<file path="config.mk">
export PLATFORM = ihp-sg13g2
export DESIGN_NAME = ula_controlador
export DESIGN_NICKNAME = d
export VERILOG_FILES = /design/src/rtl/ula_controlador.sv
export SDC_FILE = /design/constraint.sdc
export NUM_CORES = 1
export LEC_CHECK = 0
export ABC_AREA = 1
export BUFFER_PORTS_ARGS = -buffer_cell sg13g2_buf_4
export CAP_MARGIN = 0
export CORE_ASPECT_RATIO = 1.25
export CORE_MARGIN = 25
export CORE_UTILIZATION = 56
export DETAILED_ROUTE_END_ITERATION = 7
export PLACE_DENSITY_LB_ADDON = 0.2
export SYNTH_ARGS = -nofsm -noshare
export SYNTH_HDL_FRONTEND = slang
export SYNTH_SLANG_ARGS = --single-unit
</file>
<file path="constraint.sdc">
create_clock -name clk -period 1.55 [get_ports clk]
set_clock_uncertainty 0.1 [all_clocks]
set_input_delay 0.155 -clock clk [delete_from_list [all_inputs] [get_ports clk]]
set_output_delay 0.155 -clock clk [all_outputs]
set_load 0.03 [all_outputs]
</file>
<file path="src/rtl/ula_controlador.sv">
// ---------------------------------------------------------------------------
// ula_controlador
//   Sequencing controller around one 4-bit `ula` datapath. A command is taken
//   over a valid/ready handshake. The selected operation is then iterated
//   cmd_rep+1 times, and each iteration's result is fed back into operand A.
//   A persistent accumulator tracks every ula result. The final result is
//   returned with zero/error flags over a second valid/ready handshake.
//
//   Handshake semantics (both channels): a transfer happens on a rising edge
//   where valid and ready are both 1. The producer holds valid and its data
//   stable until that edge. Ready never depends on the same channel's valid.
//
//   Ports
//     clk, rst           : clock, synchronous active-high reset
//     cmd_valid/ready    : command handshake
//     cmd_op             : ula seletor (110/111 invalid)
//     cmd_usa_acc        : operand A comes from the accumulator when 1
//     cmd_a, cmd_b       : explicit operand A, operand B
//     cmd_rep            : iterations minus one
//     res_valid/ready    : result handshake
//     resultado,zero,erro: result, result==0, invalid-op flag
//     acc                : live accumulator
//     ocupado            : registered state is not OCIOSO
//     estado_dbg         : raw FSM state for observation
// ---------------------------------------------------------------------------

// ula: 4-bit combinational datapath. Arithmetic wraps modulo 16.
module ula (
   input  logic [3:0] a,
   input  logic [3:0] b,
   input  logic [2:0] seletor,
   output logic [3:0] saida
);
   always_comb begin
      saida = 4'b0000;
      case (seletor)
         3'b000:  saida = a & b;
         3'b001:  saida = a | b;
         3'b010:  saida = ~a;
         3'b011:  saida = ~(a & b);
         3'b100:  saida = a + b;
         3'b101:  saida = a - b;
         default: saida = 4'b0000;
      endcase
   end
endmodule

module ula_controlador #(
   parameter int REP_BITS = 2
) (
   input  logic                clk,
   input  logic                rst,
   input  logic                cmd_valid,
   output logic                cmd_ready,
   input  logic [2:0]          cmd_op,
   input  logic                cmd_usa_acc,
   input  logic [3:0]          cmd_a,
   input  logic [3:0]          cmd_b,
   input  logic [REP_BITS-1:0] cmd_rep,
   output logic                res_valid,
   input  logic                res_ready,
   output logic [3:0]          resultado,
   output logic                zero,
   output logic                erro,
   output logic [3:0]          acc,
   output logic                ocupado,
   output logic [1:0]          estado_dbg
);
   typedef enum logic [1:0] {
      OCIOSO   = 2'd0,
      EXECUTA  = 2'd1,
      RESPOSTA = 2'd2
   } estado_t;

   estado_t             state_q, state_d;
   logic [2:0]          op_reg_q, op_reg_d;
   logic [3:0]          op_a_q, op_a_d;
   logic [3:0]          op_b_q, op_b_d;
   logic [REP_BITS-1:0] cnt_q, cnt_d;
   logic [3:0]          acc_q, acc_d;
   logic [3:0]          resultado_q, resultado_d;
   logic                zero_q, zero_d;
   logic                erro_q, erro_d;
   logic [3:0]          ula_out;
   logic                op_valida;

   ula u_ula (
      .a       (op_a_q),
      .b       (op_b_q),
      .seletor (op_reg_q),
      .saida   (ula_out)
   );

   assign op_valida = (cmd_op <= 3'b101);

   // State register. Reset aborts any command in flight.
   always_ff @(posedge clk) begin
      if (rst) begin
         state_q     <= OCIOSO;
         op_reg_q    <= 3'b000;
         op_a_q      <= 4'b0000;
         op_b_q      <= 4'b0000;
         cnt_q       <= '0;
         acc_q       <= 4'b0000;
         resultado_q <= 4'b0000;
         zero_q      <= 1'b0;
         erro_q      <= 1'b0;
      end else begin
         state_q     <= state_d;
         op_reg_q    <= op_reg_d;
         op_a_q      <= op_a_d;
         op_b_q      <= op_b_d;
         cnt_q       <= cnt_d;
         acc_q       <= acc_d;
         resultado_q <= resultado_d;
         zero_q      <= zero_d;
         erro_q      <= erro_d;
      end
   end

   // Next-state and datapath update.
   always_comb begin
      state_d     = state_q;
      op_reg_d    = op_reg_q;
      op_a_d      = op_a_q;
      op_b_d      = op_b_q;
      cnt_d       = cnt_q;
      acc_d       = acc_q;
      resultado_d = resultado_q;
      zero_d      = zero_q;
      erro_d      = erro_q;
      case (state_q)
         OCIOSO: begin
            // cmd_ready is 1 here whenever rst is low, and rst overrides
            // the register update, so cmd_valid alone marks an accept.
            if (cmd_valid) begin
               op_reg_d = cmd_op;
               op_a_d   = cmd_usa_acc ? acc_q : cmd_a;
               op_b_d   = cmd_b;
               cnt_d    = cmd_rep;
               if (op_valida) begin
                  state_d = EXECUTA;
               end else begin
                  // Invalid op: report the untouched accumulator.
                  state_d     = RESPOSTA;
                  resultado_d = acc_q;
                  zero_d      = (acc_q == 4'b0000);
                  erro_d      = 1'b1;
               end
            end
         end
         EXECUTA: begin
            acc_d  = ula_out;
            op_a_d = ula_out;
            if (cnt_q == '0) begin
               resultado_d = ula_out;
               zero_d      = (ula_out == 4'b0000);
               erro_d      = 1'b0;
               state_d     = RESPOSTA;
            end else begin
               cnt_d = cnt_q - 1'b1;
            end
         end
         RESPOSTA: begin
            if (res_ready) state_d = OCIOSO;
         end
         default: state_d = OCIOSO;
      endcase
   end

   // Outputs.
   always_comb begin
      cmd_ready  = (state_q == OCIOSO) && !rst;
      res_valid  = (state_q == RESPOSTA);
      ocupado    = (state_q != OCIOSO);
      estado_dbg = state_q;
      resultado  = resultado_q;
      zero       = zero_q;
      erro       = erro_q;
      acc        = acc_q;
   end
endmodule
</file>
==> results by stage, run 1 <==
Run status:
- The run finished with clean final reports.

Route:
- The number of nets still failing antenna checks after routing is 0.
- Using the TritonRoute via totals, the vias-per-cell ratio works out to between 5 and 6.
- In this run, the number of DRC markers left after iteration 0 of detailed routing was 85.
- The detailed-route wire length is 5770 µm.
- The wire length on Metal4 is 156 µm.
- The Metal2 wire length is approximately 3500 µm.
- Wire segments on Metal3 add up to 2080 µm in the final route.
- The post-detailed-route wirelength per cell is 20.2 µm.
- Across all layers, the routed design uses roughly 1500 vias.
- The count of TritonRoute iterations in the first routing pass is 4.
- For this run, design rule violations remaining after detail routing come to 0.

Cells and area:
- The multi-input combinational cell area is approximately 1400 µm².
- After filler insertion, the fill cell instance count of the layout stands at approximately 240.
- The total area of sequential cells is 1230 µm².
- The layout cell share with drive strength beyond 1 is 0.214.
- The number of antenna repair diodes is 0.
- The relative area change from synthesis to final layout is 28.7%.
- The final net count is ~300.

Timing:
- The maximum achievable frequency is 691 MHz.
- The number of hold violations in the final report was 0.
- The final critical delay including setup and external delays is around 1.4 ns.
- The relative slew slack is 0.888.
- For the pin with the worst max-slew slack, the measured transition is between 0.2 and 0.3 ns.
- The final clock period utilization by the worst path is 0.933.
- The number of setup violations in the final report is 0.
- Summed over all failing endpoints, the final setup total negative slack is 0 ns.
- The final-report max-slew violation count is 0.
- Setup repair after global routing could not meet its margin everywhere.
- The max-fanout violation count is 0.
- The final worst-path setup slack is 0.103 ns.

Synth:
- For this run, the number of Yosys warnings is 1.
- Of the synthesized area, sequential elements account for 0.436.
- For this run, the leading register cell type out of synthesis is dfrbpq_1.
- In the post-synthesis netlist, the biggest area contributors are dfrbpq_1 (44%), a21oi_1 (10%), nand2_1 (7.7%), o21ai_1 (7.7%), inv_1 (6.0%).
- The synthesized design contains 25 register bits.
- The library cell with the largest summed area after synthesis is dfrbpq_1.
- The area of the mapped netlist is about 2800 µm².
- The share of synthesized area in the top cell type comes to 0.436.
- In the synthesized netlist, the cells that appear most often are a21oi_1 (32), inv_1 (31), nand2_1 (30), dfrbpq_1 (25), o21ai_1 (24).
- After synthesis, the mean cell area works out to between 10 and 15 µm².
- Counting distinct cell types in the post-synthesis netlist gives 25.
- The most frequent cell after synthesis is a21oi_1.
- The synthesized instance count is roughly 210.

Hold path:
- In this run the worst hold path is classified as input pin to flip-flop.
- The startpoint of the worst hold path is cmd_b[3].

Setup path:
- The most critical setup path has its startpoint at op_reg_q[1]$_SDFFE_PP0P_.
- The maximum fanout count along the critical path is 4.
- The kind of end point of the critical path is a flip-flop.
- The classification of the worst setup path is flip-flop to flip-flop.
- At the worst endpoint, the required time is approximately 1.5 ns.
- The nature of the critical path startpoint is a flip-flop.
- The startpoint of the most critical register-to-register path is op_reg_q[1]$_SDFFE_PP0P_.
- The signal arrival time at the worst endpoint is about 1.4 ns.

Floorplan:
- In this run the horizontal extent of the chip is approximately 110 µm.
- The number of well taps is 0.
- The initial cell density of the core is 0.591.
- In this run the count of I/O pins placed on the die edge is 33.
- The die covers around 15000 µm².
- The total core area is around 4800 µm².
- After floorplanning, the core was divided into 20 placement rows.
- The floorplan step set the die height to 129 µm.

CTS:
- The worst-skew pair later-pin latency is approximately 0.19 ns.
- The number of clock sinks is 25.
- Clock tree synthesis selected as its root buffer the cell buf_4.
- The TritonCTS clock tree is built.
- The count of hold buffers inserted by post-cts repair is 0.
- The number of levels the H-tree was split into is 2.
- The clock transition at the registers of the reported paths is 0.05 ns.
- The clock passes through at most 2 buffers.
- The number of CTS-inserted buffers is 5.

GRT:
- The number of antenna violations at the first check in global routing is 0.
- The via count of the first global-routing pass is 1560.
- The first global-routing pass estimated roughly 9500 µm of wire.
- The largest net degree at the start of global routing is 9.
- For this run, the total global-route usage over all layers was measured as 0.0596.
- For this run the aggregate overflow at the end of global routing stands at 0.

Power:
- The maximum VDD drop is 0.00723 V.
- In this run the static leakage power is about 90 nW.
- Power spread over the standard cell area amounts to 559 nW/µm².

Placed design:
- The placer congestion estimate is 0.465.
- Detailed placement ended at an HPWL of around 4800 µm.
- The post-place setup slack is slightly below 0.05 ns.
- The number of input and output port buffers inserted is 32.

Job:
- Max-cap violations in this run came to 0.
## placed cells by master (no fill, tap or decap)
cell type,synthesis,final
nor3_1,7,7
o21ai_1,24,24
nand4_1,1,1
a21o_1,1,1
xnor2_1,4,4
nor2_2,3,5
a21oi_2,3,3
buf_4,0,37
nor2b_2,3,3
nand3_1,9,9
a221oi_1,2,2
dfrbpq_1,25,22
tiehi,1,25
inv_2,2,2
and2_1,1,1
a22oi_1,1,1
inv_4,1,1
a21oi_1,32,32
dfrbpq_2,0,3
nand2_1,30,28
nor2b_1,3,3
nand2b_1,3,3
buf_1,3,11
inv_1,31,34
nand2_2,5,7
nor4_1,2,2
nor2_1,16,14
## state kept, by name (all words and copies together), names as in the netlist
name	flops
estado_dbg	2
acc	4
resultado	4
op_reg_q	3
op_b_q	4
cnt_q	2
erro	1
op_a_q	4
zero	1
## per-layer routing
layer / share of wire / up-vias / GRT usage
Metal3: 0.36 / 28 / 0.0763
Metal5: 0 / - / 0
Metal4: 0.027 / 0 / 0.00134
Metal2: 0.61 / 657 / 0.174
Metal1: - / 836 / -
## stage by stage
stage	power (mW)	cell area, µm²	util	cells	hold WS, ns
2_1_floorplan	1.52	2980	-	237	0.186
3_3_place_gp	1.74	3490	0.735	275	0.205
3_5_place_dp	1.75	3490	0.735	275	0.209
4_1_cts	2.02	3580	0.753	283	0.0662
5_1_grt	2.14	3620	0.761	285	0.0557
6_report	2.02	3620	0.761	285	0.0730
## timing repair
item | in CTS | in global routing
gates resized for setup | 0 | 7
endpoints found under the setup margin | 0 | 7
setup buffers | 0 | 2
## report_power, final
| part | internal (mW) | switching (mW) | total (mW) |
|---|---|---|---|
| logic | 0.267 | 0.396 | 0.662 |
| clock network | 0.125 | 0.142 | 0.267 |
| registers | 1.03 | 0.0670 | 1.09 |
## critical path: stages, from the launching register on
cell and delay, ns:
dfrbpq_2 0.20, inv_4 0.03, nand3_1 0.13, o21ai_1 0.11
xnor2_1 0.15, nand2b_1 0.12, nand2_2 0.05, xnor2_1 0.09
nor2_2 0.05, nor2b_2 0.08, nand2_2 0.07, nor2_2 0.05
nor2b_1 0.04, nor2_1 0.06
## logic make-up (layout without fill, tap and decap cells)
kind of cell,after synthesis,count (layout),share of synthesized area
flops,25,25,0.436
simple gates,83,83,0.249
compound gates,63,63,0.215
buf+inv,37,85,0.0768
other cells,1,25,0.00258
xor+xnor,4,4,0.0207
## cell type report
cell class,instances,area share
Clock buffer,5,0.0201
Tie cell,25,0.0502
Multi-Input combinational cell,150,0.381
Inverter,34,0.0537
Sequential cell,25,0.340
Clock inverter,3,0.00452
Timing Repair Buffer,43,0.151
## worst paths after layout
kind	to	cells after the start	slack (ns)
hold reg to reg	cnt_q[1]$_SDFFE_PP0P_	2	0.22
setup reg to reg	zero$_SDFFE_PP0P_	13	0.10
hold / removal	op_b_q[3]$_SDFFE_PP0P_	3	0.07
setup / recovery	zero$_SDFFE_PP0P_	13	0.10
Power figures use the tool's default switching activity.
==> run 2: changes to the inputs <==
GPL_TIMING_DRIVEN = 0   (was unset)
HOLD_SLACK_MARGIN = 0.12   (was unset)
clock period = 1.65 ns   (was 1.55 ns; I/O delays follow)
==> run 2 against run 1 <==
Die area unchanged. Clock power down 7%. Power down 5.4%. Critical path type unchanged. Final cell count up 3.9%. First-iteration DRC count unchanged. Critical endpoint unchanged. Sequential power down 6%.
==> results by stage, run 2 (synthesis gave the netlist of run 1 again) <==
Floorplan:
- The width of the die is 113 µm (unchanged).
- The chip height is 129 µm (unchanged).
- The full die area is 14600 µm² (unchanged).
- The number of cell rows is 20 (unchanged).
- The top-level I/O count is 33 (unchanged).
- The total core area is 4750 µm² (unchanged).
- The initial cell density of the core was 0.591 (unchanged).
- The number of well taps is 0 (unchanged).

Hold path:
- The hold-critical path endpoint is op_a_q[0]$_SDFFE_PP0P_.
- The type of the tightest min-delay check is input pin to flip-flop.
- The startpoint of the worst hold path is cmd_a[0].
- The depth of the worst hold-timing path was 5 (+2).

Run status:
- The run finished with clean final reports.

Route:
- The via count is 1641 (+7.9%).
- The detailed-route wire length came to 5960 µm (+3.3%).
- The count of TritonRoute iterations in the first routing pass was 4 (unchanged).
- The count of routing violations after the opening detailed-route iteration came to 85 (unchanged).
- The post-detailed-route wirelength per cell was 20.1 µm (-0.51%).
- The number of nets still failing antenna checks after routing is 0 (unchanged).
- The final routed DRC violation total is 0 (unchanged).
- The average vias per placed instance is 5.54 (+3.9%).

Cells and area:
- The library cells used most frequently in the layout, excluding fill and tap cells, are buf_4 (36), inv_1 (33), a21oi_1 (32), nand2_1 (29), tiehi (25).
- The number of antenna repair diodes is 0 (unchanged).
- The layout cell share with drive strength beyond 1 is 0.209 (-0.00458).
- The final net count is 313 (+3.6%).
- The leading cell type in the layout, fill and taps excluded is buf_4.
- Relative to the synthesized area, the layout overhead comes to 34.9%.

GRT:
- The number of antenna violations at the first check in global routing came to 0 (unchanged).
- The largest net degree at the start of global routing came to 9 (unchanged).
- The via count of the first global-routing pass came to 1570 (+0.64%).
- The residual overflow from global routing came to 0 (unchanged).
- The total routing resource utilization after global routing is 0.0604 (+0.000793).
- The wire length of the first global-routing pass is 9540 µm (+0.85%).

Timing:
- The number of setup violations in the final report is 0 (unchanged).
- The slew at the pin closest to its max-slew limit was 0.285 ns (+0.00383 ns).
- The final clock period utilization by the worst path was 0.947 (+0.0138).
- Setup repair after global routing could not meet its margin everywhere.
- The final-report max-slew violation count came to 0 (unchanged).
- The relative slew slack is 0.886 (-0.00153).
- The setup TNS is 0 ns (unchanged).
- The max-fanout violation count is 0 (unchanged).
- The number of hold violations in the final report came to 0 (unchanged).
- The final critical delay including setup and external delays came to 1.56 ns (+0.116 ns).
- The final worst-path setup slack came to 0.0872 ns (-0.0160 ns).
- The maximum achievable frequency was 640 MHz (-7.4%).

Setup path:
- The end of the worst register-to-register path is zero$_SDFFE_PP0P_.
- The critical path goes through inv_4 > nand3_1 > buf_2 > nand3_1 > nand3_1 > a21o_1 > nand2b_1 > nand3_1 > nor2_1 > nand2_1 > nor2_1 > nor2b_1 > nor2_1.
- The startpoint of the most critical register-to-register path is op_reg_q[1]$_SDFFE_PP0P_.
- The longest individual stage delay on the worst path is 0.21 ns (about the same).
- The maximum fanout count along the critical path was 5 (+1).
- The register-to-register path setup slack was 0.09 ns (-0.02 ns).
- In this design, the critical path's most frequently occurring cell is nand3_1.
- The worst path required time is 1.62 ns (+0.10 ns).
- The signal arrival time at the worst endpoint is 1.53 ns (+0.11 ns).
- The depth of the most critical reg-to-reg path is 13 (unchanged).
- The slowest cell on the critical path is dfrbpq_2.
- The critical path in this run is classified as flip-flop to flip-flop.
- The most critical setup path has its startpoint at op_reg_q[1]$_SDFFE_PP0P_.
- The worst setup path is captured at a flip-flop.
- STA classifies the critical path startpoint as a flip-flop.

Placed design:
- The placed wire-length estimate was 4780 µm (+0.32%).
- The placer congestion estimate came to 0.466 (+0.24%).
- The number of input and output port buffers inserted is 31 (-3.1%).
- The post-place setup slack is -0.00388 ns (-0.0536 ns).

CTS:
- TritonCTS built the clock tree.
- The number of clock sinks is 25 (unchanged).
- The root buffer selected by CTS is buf_4.
- The number of CTS-inserted buffers is 5 (unchanged).
- The number of levels the H-tree was split into is 2 (unchanged).
- The number of buffers between clock root and the deepest sink came to 2 (unchanged).
- The worst-skew pair later-pin latency was 0.19 ns (about the same).
- The clock transition at the registers of the reported paths is 0.05 ns (about the same).

Power:
- The leakage power summed over all cells is 84.5 nW (-7.1%).
- The total power density per cell area is 504 nW/µm² (-9.8%).
- The maximum VDD drop was 0.00498 V (-31%).

Job:
- The number of violations of the max-capacitance limit was 0 (unchanged).
run 2: power breakdown:
| group | switching, mW | internal, mW | total (mW) |
|---|---|---|---|
| Sequential | 0.0623 | 0.964 | 1.03 |
| Combinational | 0.371 | 0.266 | 0.637 |
| Clock | 0.131 | 0.118 | 0.249 |
run 2: worst max-delay path by stage:
stage                                      endpoint  cells past startpoint  slack, ns
final                             zero$_SDFFE_PP0P_                     13       0.09
after global placement            zero$_SDFFE_PP0P_                     12       0.10
after global routing              zero$_SDFFE_PP0P_                     13      -0.04
after detailed placement          erro$_SDFFE_PP0P_                     11     -0.004
after CTS                 resultado[1]$_SDFFE_PP0P_                      9       0.04
after floorplan           resultado[1]$_SDFFE_PP0P_                      8       0.23
run 2: area by class of cell:
cell class | instances | area [µm²]
multi-input cells | 150 | 1380
fillers | 214 | 962
repair buffers | 51 | 699
flip-flops and latches | 25 | 1230
clock buffers | 5 | 72.6
inverters | 34 | 196
tie cells | 25 | 181
clock inverters | 3 | 16.3
plain buffers | 3 | 21.8
run 2: critical path: cells and delay by family, from the launching register on:
kind            cells  cell delay [ns]
simple gates       10             0.82
flops               1             0.21
compound gates      1             0.16
buf+inv             2             0.15
run 2: per-layer routing:
| metal | GRT usage | routed length (µm) | vias to the layer above |
|---|---|---|---|
| Metal5 | 0 | 0 | - |
| Metal4 | 0 | 277 | 0 |
| Metal3 | 0.0728 | 2090 | 48 |
| Metal2 | 0.183 | 3600 | 723 |
| Metal1 | - | - | 870 |
run 2: through the flow:
step | cell area, µm² | power (mW) | cells | hold slack [ns] | utilization
floorplan | 2980 | 1.43 | 237 | 0.186 | -
global placement | 3430 | 1.61 | 268 | 0.201 | 0.723
detailed placement | 3470 | 1.64 | 273 | 0.209 | 0.730
CTS | 3750 | 1.90 | 293 | 0.151 | 0.788
global route | 3790 | 2.03 | 296 | 0.167 | 0.798
finish | 3790 | 1.91 | 296 | 0.163 | 0.798
run 2: repair_timing:
item                                   in CTS  in global routing
setup endpoints to repair                   5                 14
pin swaps                                   1                  3
endpoints found under the hold margin      11                  0
setup buffers                               1                  3
gates resized for setup                     0                  8
hold buffers                               11                  0
==> run 3: changes to the inputs <==
ABC_CLOCK_PERIOD_IN_PS = 1650   (was unset)
SETUP_SLACK_MARGIN = 0.5   (was unset)
==> run 3 against run 2 <==
First-iteration DRC count rose to 3.4 times the previous value. Die area did not move. Sequential share of layout area fell by 3.2 points. Non-clock buffer count rose by 32. Largest cell class unchanged. Final cell count rose by 11%. Cell area rose by 11%. Register-to-register slack barely moved. Sequential cell count did not move. Clock power rose by 4%.
==> results by stage, run 3 (synthesis gave the netlist of run 1 again) <==
Cells and area:
- The layout cell share with drive strength beyond 1 is 0.314 (+0.105).
- The total area of sequential cells was 1240 µm² (+0.44%).
- From synthesis to final layout, the design area changed by 50.4%.
- The total non-filler cell area in the finished layout is 4230 µm² (+11%).
- The final net count is 345 (+10%).
- The final standard cell utilization of the core is 0.889 (+0.0912).
- The top cell types in the final layout, fill and taps aside, are buf_4 (37), buf_1 (34), inv_1 (29), tiehi (25), o21ai_1 (24).
- The multi-input combinational cell area is 1500 µm² (+8.8%).
- The number of inserted filler cells in the final layout is 147 (-31%).
- The number of antenna repair diodes came to 0 (unchanged).
- The leading cell type in the layout, fill and taps excluded is buf_4.

Timing:
- Setup repair after global routing could not meet its margin everywhere.
- The number of setup violations in the final report is 0 (unchanged).
- The maximum achievable frequency is 637 MHz (-0.49%).
- The max-fanout violation count came to 0 (unchanged).
- The slew at the pin closest to its max-slew limit is 0.216 ns (-0.0693 ns).
- The relative slew slack was 0.914 (+0.0276).
- The final-report max-slew violation count is 0 (unchanged).
- The number of hold violations in the final report is 0 (unchanged).
- The final critical delay including setup and external delays is 1.57 ns (+0.00771 ns).
- The final clock period utilization by the worst path is 0.952 (+0.00468).

Setup path:
- The end of the worst register-to-register path is op_a_q[3]$_SDFFE_PP0P_.
- The slowest cell on the critical path is dfrbpq_2.
- The critical path depth is 12 (-1).
- The longest individual stage delay on the worst path is 0.21 ns (about the same).
- The depth of the most critical reg-to-reg path came to 12 (-1).
- The worst path required time is 1.63 ns (about the same).
- The maximum fanout count along the critical path was 3 (-2).
- The timing endpoint of the critical path is op_a_q[3]$_SDFFE_PP0P_.
- The kind of end point of the critical path is a flip-flop.
- By startpoint and endpoint, the worst setup path is classified as flip-flop to flip-flop.
- The worst path buffer plus inverter count is 2 (unchanged).
- The worst setup path is launched from a flip-flop.
- The kind of cell with the highest combined delay along the critical path is simple AND/OR/NAND/NOR gates.
- The signal arrival time at the worst endpoint is 1.55 ns (+0.02 ns).
- The startpoint of the most critical register-to-register path is op_reg_q[0]$_SDFFE_PP0P_.
- Traced cell by cell, the critical path runs through nand3_1 > buf_1 > nand3_1 > nand3_1 > a21oi_2 > nand2_2 > nand3_1 > nand3_1 > nand2_2 > nand2_2 > buf_1 > a21oi_2.
- The most critical setup path has its startpoint at op_reg_q[0]$_SDFFE_PP0P_.
- The register-to-register path setup slack is 0.08 ns (about the same).
- The most frequent cell on the critical path is nand3_1.

Floorplan:
- The number of cell rows is 20 (unchanged).
- The number of well taps came to 0 (unchanged).
- The chip height was 129 µm (unchanged).
- The initial cell density of the core is 0.591 (unchanged).
- The top-level I/O count is 33 (unchanged).
- The width of the die was 113 µm (unchanged).
- The full die area was 14600 µm² (unchanged).
- The total core area was 4750 µm² (unchanged).

CTS:
- The number of levels the H-tree was split into is 2 (unchanged).
- The worst-skew pair later-pin latency was 0.20 ns (about the same).
- The clock transition at the registers of the reported paths is 0.05 ns (about the same).
- The number of buffers between clock root and the deepest sink came to 2 (unchanged).
- The number of CTS-inserted buffers was 5 (unchanged).
- Clock tree synthesis selected as its root buffer the cell buf_4.
- The number of clock sinks is 25 (unchanged).
- The TritonCTS clock tree is built.
- The count of hold buffers inserted by post-cts repair is 11 (unchanged).

Route:
- The post-detailed-route wirelength per cell was 24.5 µm (+21%).
- The number of nets still failing antenna checks after routing is 0 (unchanged).
- The detailed-route wire length is 8020 µm (+35%).
- The final routed DRC violation total is 0 (unchanged).
- The wire length on Metal4 is 1160 µm (+320%).
- The via count is 1948 (+19%).
- The count of routing violations after the opening detailed-route iteration is 285 (+240%).
- The average vias per placed instance came to 5.94 (+7.1%).
- The detailed-routed wire length on Metal3 is 2540 µm (+22%).
- The Metal2 wire length is 4320 µm (+20%).
- The count of TritonRoute iterations in the first routing pass is 4 (unchanged).

Placed design:
- The number of input and output port buffers inserted was 31 (unchanged).
- The placed wire-length estimate was 4800 µm (+0.39%).
- The placer congestion estimate is 0.477 (+2.3%).
- The post-place instance area is 3480 µm² (+0.37%).

Power:
- The power dissipated by switching net loads is 0.676 mW (+20%).
- The proportion of power drawn by combinational gates is 0.389 (+0.056).
- The internal power component is 1.43 mW (+6.5%).
- The register share of total power is 0.488 (-0.049).
- The leakage power summed over all cells came to 73.2 nW (-13%).
- The switching share of power is 0.320 (+0.0248).
- The maximum VDD drop is 0.00533 V (+6.9%).
- The fraction of power consumed by the clock network was 0.123 (-0.007).
- The total power density per cell area is 499 nW/µm² (-0.98%).

GRT:
- The residual overflow from global routing is 0 (unchanged).
- The largest net degree at the start of global routing was 9 (unchanged).
- The wire length of the first global-routing pass is 11000 µm (+15%).
- The via count of the first global-routing pass was 1672 (+6.5%).
- The total routing resource utilization after global routing came to 0.0692 (+0.00879).
- The number of antenna violations at the first check in global routing is 0 (unchanged).

Job:
- The number of violations of the max-capacitance limit is 0 (unchanged).

Run status:
- The run finished with clean final reports.

Hold path:
- The type of the tightest min-delay check is input pin to flip-flop.
- The startpoint of the worst hold path is cmd_valid.
## run 3: timing repair
| item | 4_1_cts | 5_1_grt |
|---|---|---|
| pin swaps | 3 | 12 |
| endpoints found under the setup margin | 24 | 23 |
| cloned | 0 | 0 |
| hold endpoints to repair | 10 | 1 |
| resized for setup | 17 | 34 |
| setup buffers | 15 | 21 |
## run 3: stage by stage
step	instances	hold slack [ns]	TNS (ns)	total power [mW]	setup WS (ns)
after floorplan	237	0.186	0	1.44	0.360
after global placement	268	0.201	0	1.62	0.153
after detailed placement	273	0.207	0	1.65	0.0307
after CTS	307	0.127	0	1.97	0.153
after global routing	328	0.102	-0.0116	2.22	-0.0116
final	328	0.0936	0	2.11	0.0795
## run 3: per-layer routing
metal,global-route usage,part of all wire
Metal2,0.212,0.54
Metal3,0.0788,0.32
Metal4,0.00435,0.15
Metal5,0,0.00012
## run 3: worst min-delay path by stage
| stage | endpoint | slack (ns) | cells past startpoint |
|---|---|---|---|
| 6_report | estado_dbg[0]$_SDFFE_PP0P_ | 0.09 | 3 |
| 5_1_grt | estado_dbg[0]$_SDFFE_PP0P_ | 0.10 | 3 |
| 4_1_cts | estado_dbg[0]$_SDFFE_PP0P_ | 0.13 | 3 |
| 3_5_place_dp | op_reg_q[1]$_SDFFE_PP0P_ | 0.21 | 2 |
| 3_3_place_gp | cnt_q[1]$_SDFFE_PP0P_ | 0.20 | 2 |
| 2_1_floorplan | cnt_q[1]$_SDFFE_PP0P_ | 0.19 | 2 |
## run 3: final cells by class
cell class              count  share of cell area
multi-input cells         150               0.354
flip-flops and latches     25               0.292
repair buffers             83               0.235
tie cells                  25              0.0429
clock inverters             3             0.00386
clock buffers               5              0.0172
plain buffers               3             0.00515
inverters                  34              0.0489
## run 3: power groups by stage
stage	logic [mW]	clock network [mW]	registers, mW
after floorplan	0.367	0	1.07
after detailed placement	0.609	0	1.04
final	0.821	0.259	1.03
after global placement	0.584	0	1.04
after CTS	0.692	0.259	1.02
after global routing	0.895	0.284	1.04
## run 3: worst min-delay path, cell delays in order
cell and delay [ns]:
buf_4 0.06, nor2_2 0.08, nor4_1 0.05
